Note: the PDK is modified. The flow below ran on IHP SG13G2 with a modified .lib file, in which the cells' delays, pin capacitances and power were randomly rescaled. The results are therefore not those of the original IHP SG13G2. The other PDK files (.lef, .gds, wire RC) are unchanged.

===== src/rtl/tl_ul_a_arbiter_if.sv =====
// TileLink-UL link (A and D channels) used for both requester and slave ports of tl_ul_a_arbiter.
// master = side that issues A requests and receives D responses; slave = the opposite side.
interface tl_ul_a_arbiter_if #(
  parameter int unsigned SRC_W = 2
);
  logic             a_valid;
  logic             a_ready;
  logic [2:0]       a_opcode;
  logic [2:0]       a_param;
  logic [2:0]       a_size;
  logic [SRC_W-1:0] a_source;
  logic [31:0]      a_address;
  logic [3:0]       a_mask;
  logic [31:0]      a_data;

  logic             d_valid;
  logic             d_ready;
  logic [2:0]       d_opcode;
  logic [1:0]       d_param;
  logic [2:0]       d_size;
  logic [SRC_W-1:0] d_source;
  logic             d_sink;
  logic             d_denied;
  logic             d_corrupt;
  logic [31:0]      d_data;

  modport master (
    output a_valid, a_opcode, a_param, a_size, a_source, a_address, a_mask, a_data,
    input  a_ready,
    input  d_valid, d_opcode, d_param, d_size, d_source, d_sink, d_denied, d_corrupt, d_data,
    output d_ready
  );

  modport slave (
    input  a_valid, a_opcode, a_param, a_size, a_source, a_address, a_mask, a_data,
    output a_ready,
    output d_valid, d_opcode, d_param, d_size, d_source, d_sink, d_denied, d_corrupt, d_data,
    input  d_ready
  );
endinterface


===== src/rtl/tl_ul_a_arbiter.sv =====
// Two-requester round-robin TileLink-UL A-channel arbiter with burst lock and D routing by source prefix.
// Optional per-requester inflight limit: define TL_ARB_INFLIGHT_LIMIT_EN.
module tl_ul_a_arbiter #(
  parameter int unsigned SRC_W        = 2,
  parameter int unsigned MAX_INFLIGHT = 2
) (
  input  logic               clock,
  input  logic               reset,
  tl_ul_a_arbiter_if.slave   in0,
  tl_ul_a_arbiter_if.slave   in1,
  tl_ul_a_arbiter_if.master  out
);

  typedef enum logic {
    ST_OPEN   = 1'b0,
    ST_LOCKED = 1'b1
  } lockState_e;

  lockState_e state, stateNext;
  logic       rrLast, rrLastNext;
  logic       grant;
  logic [5:0] aBeats, aBeatsNext;
  logic [5:0] dBeats, dBeatsNext;

  logic       elig0, elig1;
  logic       sel, selValid;
  logic [2:0] selOpcode, selSize;
  logic [5:0] msgBeatsM1, dBeatsM1;
  logic       aFire, aFirst;
  logic       dFire, dRoute, dLast;

  function automatic logic [5:0] beatsMinusOne(input logic [2:0] size);
    return (size > 3'd2) ? 6'((7'd1 << (size - 3'd2)) - 7'd1) : '0;
  endfunction

  // Lock covers both a stalled request (field stability) and the rest of a Put burst.
  always_comb begin
    sel      = grant;
    selValid = 1'b0;
    if (state == ST_LOCKED) begin
      sel      = grant;
      selValid = grant ? in1.a_valid : in0.a_valid;
    end else begin
      selValid = elig0 | elig1;
      sel      = (elig0 & elig1) ? ~rrLast : elig1;
    end
  end

  assign selOpcode     = sel ? in1.a_opcode : in0.a_opcode;
  assign selSize       = sel ? in1.a_size   : in0.a_size;

  assign out.a_valid   = selValid;
  assign out.a_opcode  = selOpcode;
  assign out.a_param   = sel ? in1.a_param   : in0.a_param;
  assign out.a_size    = selSize;
  assign out.a_source  = {sel, (sel ? in1.a_source : in0.a_source)};
  assign out.a_address = sel ? in1.a_address : in0.a_address;
  assign out.a_mask    = sel ? in1.a_mask    : in0.a_mask;
  assign out.a_data    = sel ? in1.a_data    : in0.a_data;

  assign in0.a_ready   = out.a_ready & selValid & ~sel;
  assign in1.a_ready   = out.a_ready & selValid &  sel;

  assign aFire      = selValid & out.a_ready;
  assign aFirst     = (aBeats == '0);
  assign msgBeatsM1 = (selOpcode == 3'd0 || selOpcode == 3'd1) ? beatsMinusOne(selSize) : '0;

  always_comb begin
    stateNext  = state;
    aBeatsNext = aBeats;
    rrLastNext = rrLast;
    if (aFire) begin
      if (aFirst) begin
        rrLastNext = sel;
        aBeatsNext = msgBeatsM1;
        stateNext  = (msgBeatsM1 != '0) ? ST_LOCKED : ST_OPEN;
      end else begin
        aBeatsNext = aBeats - 6'd1;
        if (aBeats == 6'd1) stateNext = ST_OPEN;
      end
    end else if (selValid) begin
      stateNext = ST_LOCKED;
    end
  end

  // D channel: pure wires, steered by the prefix bit the A side added.
  assign dRoute        = out.d_source[SRC_W];
  assign in0.d_valid   = out.d_valid & ~dRoute;
  assign in1.d_valid   = out.d_valid &  dRoute;
  assign out.d_ready   = dRoute ? in1.d_ready : in0.d_ready;

  assign in0.d_opcode  = out.d_opcode;
  assign in0.d_param   = out.d_param;
  assign in0.d_size    = out.d_size;
  assign in0.d_source  = out.d_source[SRC_W-1:0];
  assign in0.d_sink    = out.d_sink;
  assign in0.d_denied  = out.d_denied;
  assign in0.d_corrupt = out.d_corrupt;
  assign in0.d_data    = out.d_data;

  assign in1.d_opcode  = out.d_opcode;
  assign in1.d_param   = out.d_param;
  assign in1.d_size    = out.d_size;
  assign in1.d_source  = out.d_source[SRC_W-1:0];
  assign in1.d_sink    = out.d_sink;
  assign in1.d_denied  = out.d_denied;
  assign in1.d_corrupt = out.d_corrupt;
  assign in1.d_data    = out.d_data;

  assign dFire    = out.d_valid & out.d_ready;
  assign dBeatsM1 = beatsMinusOne(out.d_size);
  assign dLast    = (out.d_opcode != 3'd1) || (dBeats == dBeatsM1);

  always_comb begin
    dBeatsNext = dBeats;
    if (dFire && out.d_opcode == 3'd1) begin
      dBeatsNext = dLast ? '0 : dBeats + 6'd1;
    end
  end

  always_ff @(posedge clock) begin
    if (reset) begin
      state  <= ST_OPEN;
      rrLast <= 1'b1;
      grant  <= 1'b0;
      aBeats <= '0;
      dBeats <= '0;
    end else begin
      state  <= stateNext;
      rrLast <= rrLastNext;
      grant  <= sel;
      aBeats <= aBeatsNext;
      dBeats <= dBeatsNext;
    end
  end

`ifdef TL_ARB_INFLIGHT_LIMIT_EN
  localparam int unsigned INFL_W = $clog2(MAX_INFLIGHT + 1);

  logic [INFL_W-1:0] infl0, infl1, infl0Next, infl1Next;
  logic              inc0, inc1, dec0, dec1;

  assign elig0 = in0.a_valid & (infl0 != INFL_W'(MAX_INFLIGHT));
  assign elig1 = in1.a_valid & (infl1 != INFL_W'(MAX_INFLIGHT));

  assign inc0 = aFire & aFirst & ~sel;
  assign inc1 = aFire & aFirst &  sel;
  assign dec0 = dFire & dLast  & ~dRoute;
  assign dec1 = dFire & dLast  &  dRoute;

  always_comb begin
    infl0Next = infl0;
    infl1Next = infl1;
    if (inc0 && !dec0)      infl0Next = infl0 + INFL_W'(1);
    else if (dec0 && !inc0) infl0Next = infl0 - INFL_W'(1);
    if (inc1 && !dec1)      infl1Next = infl1 + INFL_W'(1);
    else if (dec1 && !inc1) infl1Next = infl1 - INFL_W'(1);
  end

  always_ff @(posedge clock) begin
    if (reset) begin
      infl0 <= '0;
      infl1 <= '0;
    end else begin
      infl0 <= infl0Next;
      infl1 <= infl1Next;
    end
  end
`else
  assign elig0 = in0.a_valid;
  assign elig1 = in1.a_valid;
`endif

endmodule


===== src/flat_wrapper.sv =====
// flat-port wrapper written by rule: the top's interface ports become plain ports
module tl_ul_a_arbiter_flat 
#(
  parameter int unsigned SRC_W        = 2,
  parameter int unsigned MAX_INFLIGHT = 2
)
  (clock, reset, in0_a_valid, in0_a_opcode, in0_a_param, in0_a_size, in0_a_source, in0_a_address, in0_a_mask, in0_a_data, in0_a_ready, in0_d_valid, in0_d_opcode, in0_d_param, in0_d_size, in0_d_source, in0_d_sink, in0_d_denied, in0_d_corrupt, in0_d_data, in0_d_ready, in1_a_valid, in1_a_opcode, in1_a_param, in1_a_size, in1_a_source, in1_a_address, in1_a_mask, in1_a_data, in1_a_ready, in1_d_valid, in1_d_opcode, in1_d_param, in1_d_size, in1_d_source, in1_d_sink, in1_d_denied, in1_d_corrupt, in1_d_data, in1_d_ready, out_a_valid, out_a_opcode, out_a_param, out_a_size, out_a_source, out_a_address, out_a_mask, out_a_data, out_a_ready, out_d_valid, out_d_opcode, out_d_param, out_d_size, out_d_source, out_d_sink, out_d_denied, out_d_corrupt, out_d_data, out_d_ready);
  tl_ul_a_arbiter_if #(.SRC_W(SRC_W)) in0_i ();
  tl_ul_a_arbiter_if #(.SRC_W(SRC_W)) in1_i ();
  tl_ul_a_arbiter_if #(.SRC_W(SRC_W)) out_i ();
  input  logic clock;
  input  logic reset;
  input wire logic [$bits(in0_i.a_valid)-1:0] in0_a_valid;
  input wire logic [$bits(in0_i.a_opcode)-1:0] in0_a_opcode;
  input wire logic [$bits(in0_i.a_param)-1:0] in0_a_param;
  input wire logic [$bits(in0_i.a_size)-1:0] in0_a_size;
  input wire logic [$bits(in0_i.a_source)-1:0] in0_a_source;
  input wire logic [$bits(in0_i.a_address)-1:0] in0_a_address;
  input wire logic [$bits(in0_i.a_mask)-1:0] in0_a_mask;
  input wire logic [$bits(in0_i.a_data)-1:0] in0_a_data;
  output wire logic [$bits(in0_i.a_ready)-1:0] in0_a_ready;
  output wire logic [$bits(in0_i.d_valid)-1:0] in0_d_valid;
  output wire logic [$bits(in0_i.d_opcode)-1:0] in0_d_opcode;
  output wire logic [$bits(in0_i.d_param)-1:0] in0_d_param;
  output wire logic [$bits(in0_i.d_size)-1:0] in0_d_size;
  output wire logic [$bits(in0_i.d_source)-1:0] in0_d_source;
  output wire logic [$bits(in0_i.d_sink)-1:0] in0_d_sink;
  output wire logic [$bits(in0_i.d_denied)-1:0] in0_d_denied;
  output wire logic [$bits(in0_i.d_corrupt)-1:0] in0_d_corrupt;
  output wire logic [$bits(in0_i.d_data)-1:0] in0_d_data;
  input wire logic [$bits(in0_i.d_ready)-1:0] in0_d_ready;
  input wire logic [$bits(in1_i.a_valid)-1:0] in1_a_valid;
  input wire logic [$bits(in1_i.a_opcode)-1:0] in1_a_opcode;
  input wire logic [$bits(in1_i.a_param)-1:0] in1_a_param;
  input wire logic [$bits(in1_i.a_size)-1:0] in1_a_size;
  input wire logic [$bits(in1_i.a_source)-1:0] in1_a_source;
  input wire logic [$bits(in1_i.a_address)-1:0] in1_a_address;
  input wire logic [$bits(in1_i.a_mask)-1:0] in1_a_mask;
  input wire logic [$bits(in1_i.a_data)-1:0] in1_a_data;
  output wire logic [$bits(in1_i.a_ready)-1:0] in1_a_ready;
  output wire logic [$bits(in1_i.d_valid)-1:0] in1_d_valid;
  output wire logic [$bits(in1_i.d_opcode)-1:0] in1_d_opcode;
  output wire logic [$bits(in1_i.d_param)-1:0] in1_d_param;
  output wire logic [$bits(in1_i.d_size)-1:0] in1_d_size;
  output wire logic [$bits(in1_i.d_source)-1:0] in1_d_source;
  output wire logic [$bits(in1_i.d_sink)-1:0] in1_d_sink;
  output wire logic [$bits(in1_i.d_denied)-1:0] in1_d_denied;
  output wire logic [$bits(in1_i.d_corrupt)-1:0] in1_d_corrupt;
  output wire logic [$bits(in1_i.d_data)-1:0] in1_d_data;
  input wire logic [$bits(in1_i.d_ready)-1:0] in1_d_ready;
  output wire logic [$bits(out_i.a_valid)-1:0] out_a_valid;
  output wire logic [$bits(out_i.a_opcode)-1:0] out_a_opcode;
  output wire logic [$bits(out_i.a_param)-1:0] out_a_param;
  output wire logic [$bits(out_i.a_size)-1:0] out_a_size;
  output wire logic [$bits(out_i.a_source)-1:0] out_a_source;
  output wire logic [$bits(out_i.a_address)-1:0] out_a_address;
  output wire logic [$bits(out_i.a_mask)-1:0] out_a_mask;
  output wire logic [$bits(out_i.a_data)-1:0] out_a_data;
  input wire logic [$bits(out_i.a_ready)-1:0] out_a_ready;
  input wire logic [$bits(out_i.d_valid)-1:0] out_d_valid;
  input wire logic [$bits(out_i.d_opcode)-1:0] out_d_opcode;
  input wire logic [$bits(out_i.d_param)-1:0] out_d_param;
  input wire logic [$bits(out_i.d_size)-1:0] out_d_size;
  input wire logic [$bits(out_i.d_source)-1:0] out_d_source;
  input wire logic [$bits(out_i.d_sink)-1:0] out_d_sink;
  input wire logic [$bits(out_i.d_denied)-1:0] out_d_denied;
  input wire logic [$bits(out_i.d_corrupt)-1:0] out_d_corrupt;
  input wire logic [$bits(out_i.d_data)-1:0] out_d_data;
  output wire logic [$bits(out_i.d_ready)-1:0] out_d_ready;
  assign in0_i.a_valid = in0_a_valid;
  assign in0_i.a_opcode = in0_a_opcode;
  assign in0_i.a_param = in0_a_param;
  assign in0_i.a_size = in0_a_size;
  assign in0_i.a_source = in0_a_source;
  assign in0_i.a_address = in0_a_address;
  assign in0_i.a_mask = in0_a_mask;
  assign in0_i.a_data = in0_a_data;
  assign in0_a_ready = in0_i.a_ready;
  assign in0_d_valid = in0_i.d_valid;
  assign in0_d_opcode = in0_i.d_opcode;
  assign in0_d_param = in0_i.d_param;
  assign in0_d_size = in0_i.d_size;
  assign in0_d_source = in0_i.d_source;
  assign in0_d_sink = in0_i.d_sink;
  assign in0_d_denied = in0_i.d_denied;
  assign in0_d_corrupt = in0_i.d_corrupt;
  assign in0_d_data = in0_i.d_data;
  assign in0_i.d_ready = in0_d_ready;
  assign in1_i.a_valid = in1_a_valid;
  assign in1_i.a_opcode = in1_a_opcode;
  assign in1_i.a_param = in1_a_param;
  assign in1_i.a_size = in1_a_size;
  assign in1_i.a_source = in1_a_source;
  assign in1_i.a_address = in1_a_address;
  assign in1_i.a_mask = in1_a_mask;
  assign in1_i.a_data = in1_a_data;
  assign in1_a_ready = in1_i.a_ready;
  assign in1_d_valid = in1_i.d_valid;
  assign in1_d_opcode = in1_i.d_opcode;
  assign in1_d_param = in1_i.d_param;
  assign in1_d_size = in1_i.d_size;
  assign in1_d_source = in1_i.d_source;
  assign in1_d_sink = in1_i.d_sink;
  assign in1_d_denied = in1_i.d_denied;
  assign in1_d_corrupt = in1_i.d_corrupt;
  assign in1_d_data = in1_i.d_data;
  assign in1_i.d_ready = in1_d_ready;
  assign out_a_valid = out_i.a_valid;
  assign out_a_opcode = out_i.a_opcode;
  assign out_a_param = out_i.a_param;
  assign out_a_size = out_i.a_size;
  assign out_a_source = out_i.a_source;
  assign out_a_address = out_i.a_address;
  assign out_a_mask = out_i.a_mask;
  assign out_a_data = out_i.a_data;
  assign out_i.a_ready = out_a_ready;
  assign out_i.d_valid = out_d_valid;
  assign out_i.d_opcode = out_d_opcode;
  assign out_i.d_param = out_d_param;
  assign out_i.d_size = out_d_size;
  assign out_i.d_source = out_d_source;
  assign out_i.d_sink = out_d_sink;
  assign out_i.d_denied = out_d_denied;
  assign out_i.d_corrupt = out_d_corrupt;
  assign out_i.d_data = out_d_data;
  assign out_d_ready = out_i.d_ready;
  tl_ul_a_arbiter #(.SRC_W(SRC_W), .MAX_INFLIGHT(MAX_INFLIGHT)) u_core (.clock(clock), .reset(reset), .in0(in0_i), .in1(in1_i), .out(out_i));
endmodule

===== config.mk =====
export PLATFORM = ihp-sg13g2
export DESIGN_NAME = tl_ul_a_arbiter_flat
export DESIGN_NICKNAME = d
export VERILOG_FILES = /design/src/rtl/tl_ul_a_arbiter_if.sv /design/src/rtl/tl_ul_a_arbiter.sv /design/src/flat_wrapper.sv
export SDC_FILE = /design/constraint.sdc
export NUM_CORES = 1
export LEC_CHECK = 0
export BUFFER_PORTS_ARGS = -buffer_cell sg13g2_buf_2
export CORE_MARGIN = 22
export CORE_UTILIZATION = 30
export DETAILED_ROUTE_END_ITERATION = 8
export GPL_TIMING_DRIVEN = 0
export LIB_FILES = /design/modified/sg13g2_stdcell_typ_1p20V_25C.lib
export PLACE_DENSITY_LB_ADDON = 0.25
export REMOVE_ABC_BUFFERS = 1
export SLEW_MARGIN = 20
export SYNTH_ARGS = -nofsm -noshare
export SYNTH_HDL_FRONTEND = slang
export SYNTH_SLANG_ARGS = --single-unit

===== constraint.sdc =====
create_clock -name clock -period 0.8 [get_ports clock]
set_input_delay 0.12 -clock clock [delete_from_list [all_inputs] [get_ports clock]]
set_output_delay 0.12 -clock clock [all_outputs]
set_load 0.05 [all_outputs]

===== ihp-sg13g2_excerpts/config.mk =====
# From ihp-sg13g2/config.mk (excerpt)
# The design's config.mk overrides what is set with ?=.
export DONT_USE_CELLS += \
sg13g2_lgcp_1 \
sg13g2_sighold \
sg13g2_slgcp_1 \
sg13g2_dfrbp_2
export IO_PLACER_V ?= Metal2
export IO_PLACER_H ?= Metal3
export CORE_MARGIN ?= 17.5
export PLACE_DENSITY ?= 0.65
export MIN_ROUTING_LAYER    ?= Metal2
export MAX_ROUTING_LAYER    ?= Metal5

===== ihp-sg13g2_excerpts/tech.lef =====
# From ihp-sg13g2/lef/sg13g2_tech.lef (excerpt)
LAYER Metal1
  TYPE ROUTING ;
  DIRECTION HORIZONTAL ;
  PITCH 0.42 ;
  WIDTH 0.16 ;
END Metal1
LAYER Metal2
  TYPE ROUTING ;
  DIRECTION VERTICAL ;
  PITCH 0.48 ;
  WIDTH 0.20 ;
END Metal2
LAYER Metal3
  TYPE ROUTING ;
  DIRECTION HORIZONTAL ;
  PITCH 0.42 ;
  WIDTH 0.20 ;
END Metal3
LAYER Metal4
  TYPE ROUTING ;
  DIRECTION VERTICAL ;
  PITCH 0.48 ;
  WIDTH 0.20 ;
END Metal4
LAYER Metal5
  TYPE ROUTING ;
  DIRECTION HORIZONTAL ;
  PITCH 0.42 ;
  WIDTH 0.20 ;
END Metal5
# From ihp-sg13g2/lef/sg13g2_stdcell.lef (excerpt)
SITE CoreSite
  CLASS CORE ;
  SIZE 0.48 BY 3.78 ;
END CoreSite

===== ihp-sg13g2_excerpts/setRC.tcl =====
# From ihp-sg13g2/setRC.tcl (excerpt)
# kohm/um and pF/um, for estimates until the routed wires are extracted.
set_layer_rc -layer Metal2 -resistance 2.53519E-03 -capacitance 1.69121E-04
set_layer_rc -layer Metal3 -resistance 1.54329E-03 -capacitance 1.82832E-04
set_layer_rc -layer Metal4 -resistance 6.31424E-04 -capacitance 1.66454E-04
set_layer_rc -layer Metal5 -resistance 6.84051E-04 -capacitance 8.57431E-05
set_wire_rc -signal -resistance 2.07259E-03 -capacitance 1.73072E-04
set_wire_rc -clock -resistance 2.48603E-03 -capacitance 1.44812E-04

===== ihp-sg13g2_excerpts/modified/cells.lib =====
/* Modified .lib (not the original IHP SG13G2 values) */
/* Excerpt of the modified library that the flow read. It holds, for a selection of cell families,
   the type with the most total area after synthesis. Some cells of the worst setup path after
   layout are included. Delay tables are given for some arcs of that path, cut to the rows and
   columns near its slews and loads. Where several tables fit an arc's edges, the slowest sets its
   delay; tables that set no delay on this path are left out. The other tables are samples, cut to
   their first index points. Other cells, attributes and tables are omitted. */
/* /design/modified/sg13g2_stdcell_typ_1p20V_25C.lib (modified) */
library (sg13g2_stdcell_typ_1p20V_25C) {
  delay_model : table_lookup;
  capacitive_load_unit (1,pf);
  leakage_power_unit : "1pW";
  time_unit : "1ns";
  voltage_unit : "1V";
  nom_voltage : 1.2;
  power_lut_template (POWER_7x7ds1) {
    variable_1 : input_transition_time;
    variable_2 : total_output_net_capacitance;
  }
  lu_table_template (TIMING_DELAY_7x7ds1) {
    variable_1 : input_net_transition;
    variable_2 : total_output_net_capacitance;
  }
  power_lut_template (passive_POWER_7x1ds1) {
    variable_1 : input_transition_time;
  }
  cell (sg13g2_a21oi_1) {
    area : 9.072;
    cell_leakage_power : 191.177;
    pin (Y) {
      direction : "output";
      function : "!((A1*A2)+B1)";
      max_capacitance : 0.3;
      timing () {
        related_pin : "A1";
        timing_sense : negative_unate;
        timing_type : combinational;
        cell_rise (TIMING_DELAY_7x7ds1) {
          index_1 ("0.0186, 0.0966");
          index_2 ("0.001, 0.0234, 0.039");
          values ( \
            "0.0290843, 0.110796, 0.166616", \
            "0.0450416, 0.13092, 0.187004" \
          );
        }
      }
    }
    pin (A1) {
      direction : "input";
      capacitance : 0.00271253;
    }
    pin (A2) {
      direction : "input";
      capacitance : 0.00274454;
    }
    pin (B1) {
      direction : "input";
      capacitance : 0.00259046;
    }
  }
  cell (sg13g2_and2_1) {
    area : 9.072;
    cell_leakage_power : 293.109;
    pin (X) {
      direction : "output";
      function : "(A*B)";
      max_capacitance : 0.3;
      timing () {
        related_pin : "A";
        timing_sense : positive_unate;
        timing_type : combinational;
        cell_rise (TIMING_DELAY_7x7ds1) {
          index_1 ("0.0186, 0.0966, 0.174");
          index_2 ("0.001, 0.0234");
          values ( \
            "0.0351377, 0.0715935", \
            "0.0521982, 0.0891699", \
            "0.0633938, 0.100803" \
          );
        }
      }
    }
    pin (A) {
      direction : "input";
      capacitance : 0.00221203;
    }
    pin (B) {
      direction : "input";
      capacitance : 0.00220642;
    }
  }
  cell (sg13g2_buf_1) {
    area : 7.2576;
    cell_leakage_power : 234.975;
    pin (X) {
      direction : "output";
      function : "A";
      max_capacitance : 0.3;
      internal_power () {
        related_pin : "A";
        rise_power (POWER_7x7ds1) {
          index_1 ("0.0186, 0.0966");
          index_2 ("0.001, 0.0234");
          values ( \
            "0.00417153, 0.00447083", \
            "0.00397343, 0.00421875" \
          );
        }
      }
    }
    pin (A) {
      direction : "input";
      capacitance : 0.00208232;
    }
  }
  cell (sg13g2_buf_8) {
    area : 23.5872;
    pin (X) {
      direction : "output";
      function : "A";
      max_capacitance : 2.4;
      timing () {
        related_pin : "A";
        timing_sense : positive_unate;
        timing_type : combinational;
        cell_fall (TIMING_DELAY_7x7ds1) {
          index_1 ("0.0186, 0.0966, 0.174");
          index_2 ("0.001, 0.1872");
          values ( \
            "0.047911, 0.0977238", \
            "0.0761505, 0.126883", \
            "0.0949521, 0.147329" \
          );
        }
      }
    }
    pin (A) {
      direction : "input";
      capacitance : 0.00788052;
    }
  }
  cell (sg13g2_dfrbpq_1) {
    area : 48.9888;
    cell_leakage_power : 1409.02;
    pin (Q) {
      direction : "output";
      function : "IQ";
      max_capacitance : 0.3;
    }
    pin (CLK) {
      direction : "input";
      capacitance : 0.00232653;
      internal_power () {
        rise_power (passive_POWER_7x1ds1) {
          index_1 ("0.0186, 0.0966");
          values ( \
            "0.00916884, 0.00884821" \
          );
        }
      }
    }
    pin (D) {
      direction : "input";
      capacitance : 0.00119248;
    }
    pin (RESET_B) {
      direction : "input";
      capacitance : 0.00427279;
    }
    ff (IQ,IQN) {
      clear : "RESET_B'";
      clocked_on : "CLK";
      next_state : "D";
    }
  }
  cell (sg13g2_dfrbpq_2) {
    area : 50.8032;
    pin (Q) {
      direction : "output";
      function : "IQ";
      max_capacitance : 0.6;
      timing () {
        related_pin : "CLK";
        timing_sense : non_unate;
        timing_type : rising_edge;
        cell_rise (TIMING_DELAY_7x7ds1) {
          index_1 ("0.0186, 0.0966");
          index_2 ("0.001, 0.0468");
          values ( \
            "0.103837, 0.148332", \
            "0.127117, 0.171607" \
          );
        }
      }
    }
    pin (CLK) {
      direction : "input";
      capacitance : 0.00233441;
    }
    pin (D) {
      direction : "input";
      capacitance : 0.00119556;
    }
    pin (RESET_B) {
      direction : "input";
      capacitance : 0.0043098;
    }
    ff (IQ,IQN) {
      clear : "RESET_B'";
      clocked_on : "CLK";
      next_state : "D";
    }
  }
  cell (sg13g2_inv_1) {
    area : 5.4432;
    cell_leakage_power : 124.116;
    pin (Y) {
      direction : "output";
      function : "!(A)";
      max_capacitance : 0.3;
      timing () {
        related_pin : "A";
        timing_sense : negative_unate;
        timing_type : combinational;
        cell_rise (TIMING_DELAY_7x7ds1) {
          index_1 ("0.0186, 0.0966, 0.174");
          index_2 ("0.001, 0.0234, 0.039");
          values ( \
            "0.0168631, 0.0696155, 0.105072", \
            "0.0326634, 0.104451, 0.14132", \
            "0.0405566, 0.132045, 0.173214" \
          );
        }
      }
    }
    pin (A) {
      direction : "input";
      capacitance : 0.00275275;
    }
  }
  cell (sg13g2_mux2_1) {
    area : 18.144;
    cell_leakage_power : 628.164;
    pin (X) {
      direction : "output";
      function : "(!S*A0)+(S*A1)";
      max_capacitance : 0.3;
      timing () {
        related_pin : "S";
        timing_sense : negative_unate;
        timing_type : combinational;
        when : "(A0 * !A1)";
        cell_fall (TIMING_DELAY_7x7ds1) {
          index_1 ("0.0186, 0.0966");
          index_2 ("0.001, 0.0234, 0.039");
          values ( \
            "0.0887085, 0.130998, 0.154119", \
            "0.110075, 0.152318, 0.175517" \
          );
        }
      }
      internal_power () {
        related_pin : "S";
        rise_power (POWER_7x7ds1) {
          index_1 ("0.0186, 0.0966");
          index_2 ("0.001, 0.0234, 0.039");
          values ( \
            "0.00698911, 0.00728217, 0.00730335", \
            "0.00691878, 0.00719698, 0.00724195" \
          );
        }
      }
    }
    pin (A0) {
      direction : "input";
      capacitance : 0.00261372;
    }
    pin (A1) {
      direction : "input";
      capacitance : 0.00271153;
    }
    pin (S) {
      direction : "input";
      capacitance : 0.00474729;
    }
  }
  cell (sg13g2_nand2_1) {
    area : 7.2576;
    cell_leakage_power : 143.805;
    pin (Y) {
      direction : "output";
      function : "!(A*B)";
      max_capacitance : 0.3;
    }
    pin (A) {
      direction : "input";
      capacitance : 0.00357855;
    }
    pin (B) {
      direction : "input";
      capacitance : 0.00369287;
    }
  }
  cell (sg13g2_nand2_2) {
    area : 10.8864;
    pin (Y) {
      direction : "output";
      function : "!(A*B)";
      max_capacitance : 0.6;
      timing () {
        related_pin : "A";
        timing_sense : negative_unate;
        timing_type : combinational;
        cell_fall (TIMING_DELAY_7x7ds1) {
          index_1 ("0.0186, 0.0966");
          index_2 ("0.001, 0.0468");
          values ( \
            "0.0183209, 0.0848014", \
            "0.0321184, 0.112124" \
          );
        }
      }
    }
    pin (A) {
      direction : "input";
      capacitance : 0.00693361;
    }
    pin (B) {
      direction : "input";
      capacitance : 0.00708428;
    }
  }
  cell (sg13g2_nor3_1) {
    area : 9.072;
    cell_leakage_power : 177.807;
    pin (Y) {
      direction : "output";
      function : "!(A+B+C)";
      max_capacitance : 0.3;
      timing () {
        related_pin : "A";
        timing_sense : negative_unate;
        timing_type : combinational;
        cell_rise (TIMING_DELAY_7x7ds1) {
          index_1 ("0.0186, 0.0966");
          index_2 ("0.001, 0.0234");
          values ( \
            "0.052969, 0.190165", \
            "0.0706146, 0.209059" \
          );
        }
      }
    }
    pin (A) {
      direction : "input";
      capacitance : 0.00322175;
    }
    pin (B) {
      direction : "input";
      capacitance : 0.00323382;
    }
    pin (C) {
      direction : "input";
      capacitance : 0.00310167;
    }
  }
  cell (sg13g2_o21ai_1) {
    area : 9.072;
    cell_leakage_power : 236.817;
    pin (Y) {
      direction : "output";
      function : "!((A1+A2)*B1)";
      max_capacitance : 0.3;
      timing () {
        related_pin : "B1";
        timing_sense : negative_unate;
        timing_type : combinational;
        when : "(!A1 * A2)";
        cell_rise (TIMING_DELAY_7x7ds1) {
          index_1 ("0.0186, 0.0966");
          index_2 ("0.001, 0.0234, 0.039");
          values ( \
            "0.0136299, 0.0540088, 0.0811985", \
            "0.0259958, 0.0765731, 0.104354" \
          );
        }
      }
    }
    pin (A1) {
      direction : "input";
      capacitance : 0.00387728;
    }
    pin (A2) {
      direction : "input";
      capacitance : 0.00384169;
    }
    pin (B1) {
      direction : "input";
      capacitance : 0.00369107;
    }
  }
  cell (sg13g2_or2_1) {
    area : 9.072;
    cell_leakage_power : 284.94;
    pin (X) {
      direction : "output";
      function : "(A+B)";
      max_capacitance : 0.3;
      timing () {
        related_pin : "A";
        timing_sense : positive_unate;
        timing_type : combinational;
        cell_rise (TIMING_DELAY_7x7ds1) {
          index_1 ("0.0186, 0.0966");
          index_2 ("0.001, 0.0234, 0.039");
          values ( \
            "0.028747, 0.0623939, 0.0845447", \
            "0.0477005, 0.0816143, 0.103792" \
          );
        }
      }
    }
    pin (A) {
      direction : "input";
      capacitance : 0.00209844;
    }
    pin (B) {
      direction : "input";
      capacitance : 0.00195255;
    }
  }
  cell (sg13g2_tiehi) {
    area : 7.2576;
    cell_leakage_power : 82.4539;
    pin (L_HI) {
      direction : "output";
      function : "1";
    }
  }
  cell (sg13g2_xnor2_1) {
    area : 14.5152;
    cell_leakage_power : 521.976;
    pin (Y) {
      direction : "output";
      function : "!(A^B)";
      max_capacitance : 0.3;
      timing () {
        related_pin : "A";
        timing_sense : non_unate;
        timing_type : combinational;
        cell_rise (TIMING_DELAY_7x7ds1) {
          index_1 ("0.0186, 0.0966, 0.174");
          index_2 ("0.001, 0.0234, 0.039");
          values ( \
            "0.0407971, 0.139811, 0.20726", \
            "0.0614534, 0.163937, 0.231659", \
            "0.0742854, 0.184775, 0.253082" \
          );
        }
      }
    }
    pin (A) {
      direction : "input";
      capacitance : 0.00646506;
    }
    pin (B) {
      direction : "input";
      capacitance : 0.00585156;
    }
  }
}

The following results are with the modified .lib, not the original.
## The excerpt's cells in the synthesized netlist

Cells by type:

| cell type | count | total area (um^2) |
|---|---|---|
| mux2_1 | 85 | 1,542.2 |
| buf_1 | 94 | 682.2 |
| dfrbpq_1 | 9 | 440.9 |
| buf_8 | 9 | 212.3 |
| o21ai_1 | 9 | 81.6 |
| nor3_1 | 8 | 72.6 |
| a21oi_1 | 7 | 63.5 |
| inv_1 | 7 | 38.1 |
| nand2_1 | 4 | 29.0 |
| and2_1 | 3 | 27.2 |
| or2_1 | 3 | 27.2 |
| xnor2_1 | 1 | 14.5 |
| tiehi | 1 | 7.3 |
| types not in the excerpt (12) | 25 | 257.6 |
| total | 265 | 3,496.3 |

## Cell delays on the worst setup path of the routed design

With extracted wires. A load is pins plus wire; the timer also models wire resistance, so a delay can differ from the table's value at that load.

- Path type: register to output
- Launch clock arrival: 0.1184 ns

Arcs:

| cell type | pins | transitions | wire delay to the input (ns) | slew at the input (ns) | fanout | load capacitance (pF) | cell delay (ns) |
|---|---|---|---|---|---|---|---|
| dfrbpq_2 | CLK to Q | rise to rise | 0.0000 | 0.0258 | 2 | 0.0080 | 0.1128 |
| buf_2 | A to X | rise to rise | 0.0001 | 0.0194 | 2 | 0.0140 | 0.0581 |
| nand2_2 | A to Y | rise to fall | 0.0001 | 0.0296 | 1 | 0.0064 | 0.0282 |
| o21ai_1 | B1 to Y | fall to rise | 0.0001 | 0.0217 | 1 | 0.0090 | 0.0286 |
| buf_8 | A to X | rise to rise | 0.0000 | 0.0623 | 2 | 0.0354 | 0.0686 |
| buf_16 | A to X | rise to rise | 0.0009 | 0.0242 | 4 | 0.0514 | 0.0520 |
| buf_16 | A to X | rise to rise | 0.0004 | 0.0200 | 2 | 0.0263 | 0.0468 |
| buf_16 | A to X | rise to rise | 0.0002 | 0.0155 | 6 | 0.0595 | 0.0501 |
| buf_1 | A to X | rise to rise | 0.0004 | 0.0210 | 1 | 0.0093 | 0.0571 |
| mux2_1 | S to X | rise to fall | 0.0001 | 0.0353 | 1 | 0.0107 | 0.1116 |
| buf_8 | A to X | fall to fall | 0.0001 | 0.0358 | 1 | 0.0627 | 0.0696 |

- Data arrival time: 0.8064 ns
- Data required time: 0.6800 ns
- Setup slack: -0.1264 ns

The following results are with the modified .lib, not the original.
==> metrics.txt <==
fin crit share=1.16; r2r worst-path depth=12; diodes inserted=0; Root Buffer=buf_4; Crit path largest cell delay=110 ps; Hold Crit Depth=2; Tapcells=0; Cell Area, Synth=0.00350 mm²; max cap viols=0; count leader, synth=buf_1; YS warnings=1; post-detailed-route count of antenna-violating nets=0; Max stage delay cell, worst path=dfrbpq_2; detailed placement HPWL=19.6 mm; post-route cell area=0.00703 mm²; Post-DP Area=0.00497 mm²; ranking of synthesized cells by area=mux2_1, buf_1, dfrbpq_1, buf_8, o21ai_1; max-fanout violation count=0; CP Depth=10; RR Endpoint=u_core.state$_SDFFE_PP0P_; initial core utilization=0.307; # IOs=386; WL Metal4=469 µm; fraction of layout instances using a drive strength above 1=0.641; area leader, netlist=mux2_1; Worst Path Required=680 ps; Die H=152 µm; vias in the first global route=2790; VDD IR max=0.00359 V; GP Congestion=0.727; Worst setup SP type=flop; TritonRoute pass-1 iters=4; Worst-path clk slew=30 ps; Metal2 wire length=9.54 mm; hold path startpoint=reset; Overflow after GRT=0; 1st-iter DRT viols=159; leak pwr=648 nW; wire length per cell=52.5 µm; H-tree depth=1; Final Skew=6.94 ps; fin cells=451; Crit path arrival time=810 ps; area delta synth->final=101%; WS Path Type=flop to output port; Internal Dissipation=2.04 mW; Die Wd=152 µm; # clock sinks=9; setup ws final=-126 ps; cells after synthesis=265; Bufs on Longest Clock Path=2; final worst path period need=926 ps; logic gate share of total power=0.791; Hold Violations, Final=0; # rows=28; DRT Wirelength=23.7 mm; Switching Fraction=0.444; CTS Hold Buffers Added=0; Worst Tran Pin Value=136 ps; placed insts=428; min-delay worst type=input port to flop; Hold Path Sink=u_core.aBeats[1]$_SDFFE_PP0P_; area share of the largest cell type after synthesis=0.441; Seq/Total Area, Yosys=0.126; clock share of power=0.060; status=finished with violations; number of CTS-inserted buffers=3; Core Region=0.0114 mm²; ys flop type=dfrbpq_1; initial antenna violation count=0; Metal3 wire length=12.1 mm; Synth cell types=25; Mapped Avg Cell Area=13.2 µm²; crit path max fanout=6; vias per inst=5.62; first-pass GRT wire length=29.7 mm; Top delay family on crit path=buffers and inverters; register bit total from synthesis=9; failing checks=negative setup slack; setup violators final=83; slew margin rel.=0.946; WP buf/inv=7; Slew Limit Fails=0; Max Clk Rate=1.08 GHz; Post-route DRC=0; vias=2535; cell mode on critical path=buf_16; full die area=0.0231 mm²; Seq pwr share=0.148; CTS tree=built; largest net degree at the start of global routing=9; Pwr Density=521 mW/mm²; fin nets=663; CP Cell Sequence=buf_2, nand2_2, o21ai_1, buf_8, buf_16, buf_16, buf_16, buf_1, mux2_1, buf_8; most common library cells after synthesis=buf_1, mux2_1, buf_8, dfrbpq_1, o21ai_1; Net Switching=1.63 mW; Clk Latency, worst-skew pair=130 ps; total global-route track usage=0.128; PortBufs=244; Critical R2R Launch=u_core.state$_SDFFE_PP0P_; CP Capture Type=output port; reg2reg setup slack=-50 ps; RSZ-0062 raised after global routing=yes
## cell type report
class / count / area, µm²
fillers: 563 / 4350
repair buffers: 279 / 4300
clock buffers: 4 / 52.6
tie cells: 11 / 79.8
inverters: 7 / 38.1
flip-flops and latches: 9 / 443
multi-input cells: 141 / 2120
## stage by stage
stage | setup slack, ps | utilization | total power, mW | hold WS (ps) | setup TNS [ps]
finish | -126 | 0.618 | 3.67 | 80.9 | -5930
global route | -161 | 0.618 | 3.78 | 87.1 | -9000
CTS | -119 | 0.598 | 3.52 | 83.0 | -5570
detailed placement | -397 | 0.437 | 2.48 | 170 | -18010
global placement | -1880 | 0.426 | 2.61 | 172 | -164870
floorplan | -1460 | - | 1.95 | 152 | -116430
## routing by layer
| layer | GRT usage | up-vias | part of all wire |
|---|---|---|---|
| Metal3 | 0.233 | 65 | 0.51 |
| Metal2 | 0.235 | 1249 | 0.40 |
| Metal1 | - | 1178 | - |
| Metal5 | 0.0312 | - | 0.065 |
| Metal4 | 0.00947 | 43 | 0.020 |
## what timing repair did
action	4_1_cts	5_1_grt
hold endpoints to repair	0	0
setup buffers	13	8
endpoints found under the setup margin	81	86
pin swaps	3	5
resized for setup	224	19
## flip-flops by register name, summed over array words and instances (netlist names)
name,count
u_core.aBeats,6
u_core.state,1
u_core.rrLast,1
u_core.grant,1
## cells by family after synthesis
kind of cell | count (synthesis) | synth area share
flops | 9 | 0.126
compound gates | 17 | 0.0457
xor+xnor | 1 | 0.00415
mux | 85 | 0.441
simple gates | 38 | 0.104
other cells | 2 | 0.00415
buf+inv | 113 | 0.275
## power groups by stage
| stage | clock network [mW] | registers (mW) | logic [mW] |
|---|---|---|---|
| floorplan | 0 | 0.543 | 1.41 |
| global placement | 0 | 0.546 | 2.06 |
| finish | 0.222 | 0.543 | 2.90 |
| detailed placement | 0 | 0.546 | 1.93 |
| CTS | 0.225 | 0.542 | 2.75 |
| global route | 0.238 | 0.545 | 3.00 |
## worst max-delay path by stage
stage / slack, ps / from / end
finish: -130 / u_core.state$_SDFFE_PP0P_ / out_a_opcode[1]
global route: -160 / u_core.state$_SDFFE_PP0P_ / out_a_opcode[1]
global placement: -1880 / in0_a_valid / out_a_data[16]
detailed placement: -400 / in0_a_valid / out_a_data[21]
CTS: -120 / u_core.state$_SDFFE_PP0P_ / out_a_address[8]
floorplan: -1460 / in0_a_valid / in0_a_ready
## layout by cell type (no fill, tap or decap), drive strengths merged
cell type,count
a21oi,7
a221oi,1
and2,3
buf,283
dfrbpq,9
inv,7
mux2,85
nand2,4
nand2b,4
nand3,1
nand3b,1
nor2,5
nor2b,2
nor3,10
nor4,3
o21ai,9
or2,3
or3,2
tiehi,9
tielo,2
xnor2,1
Power figures use the tool's default switching activity.
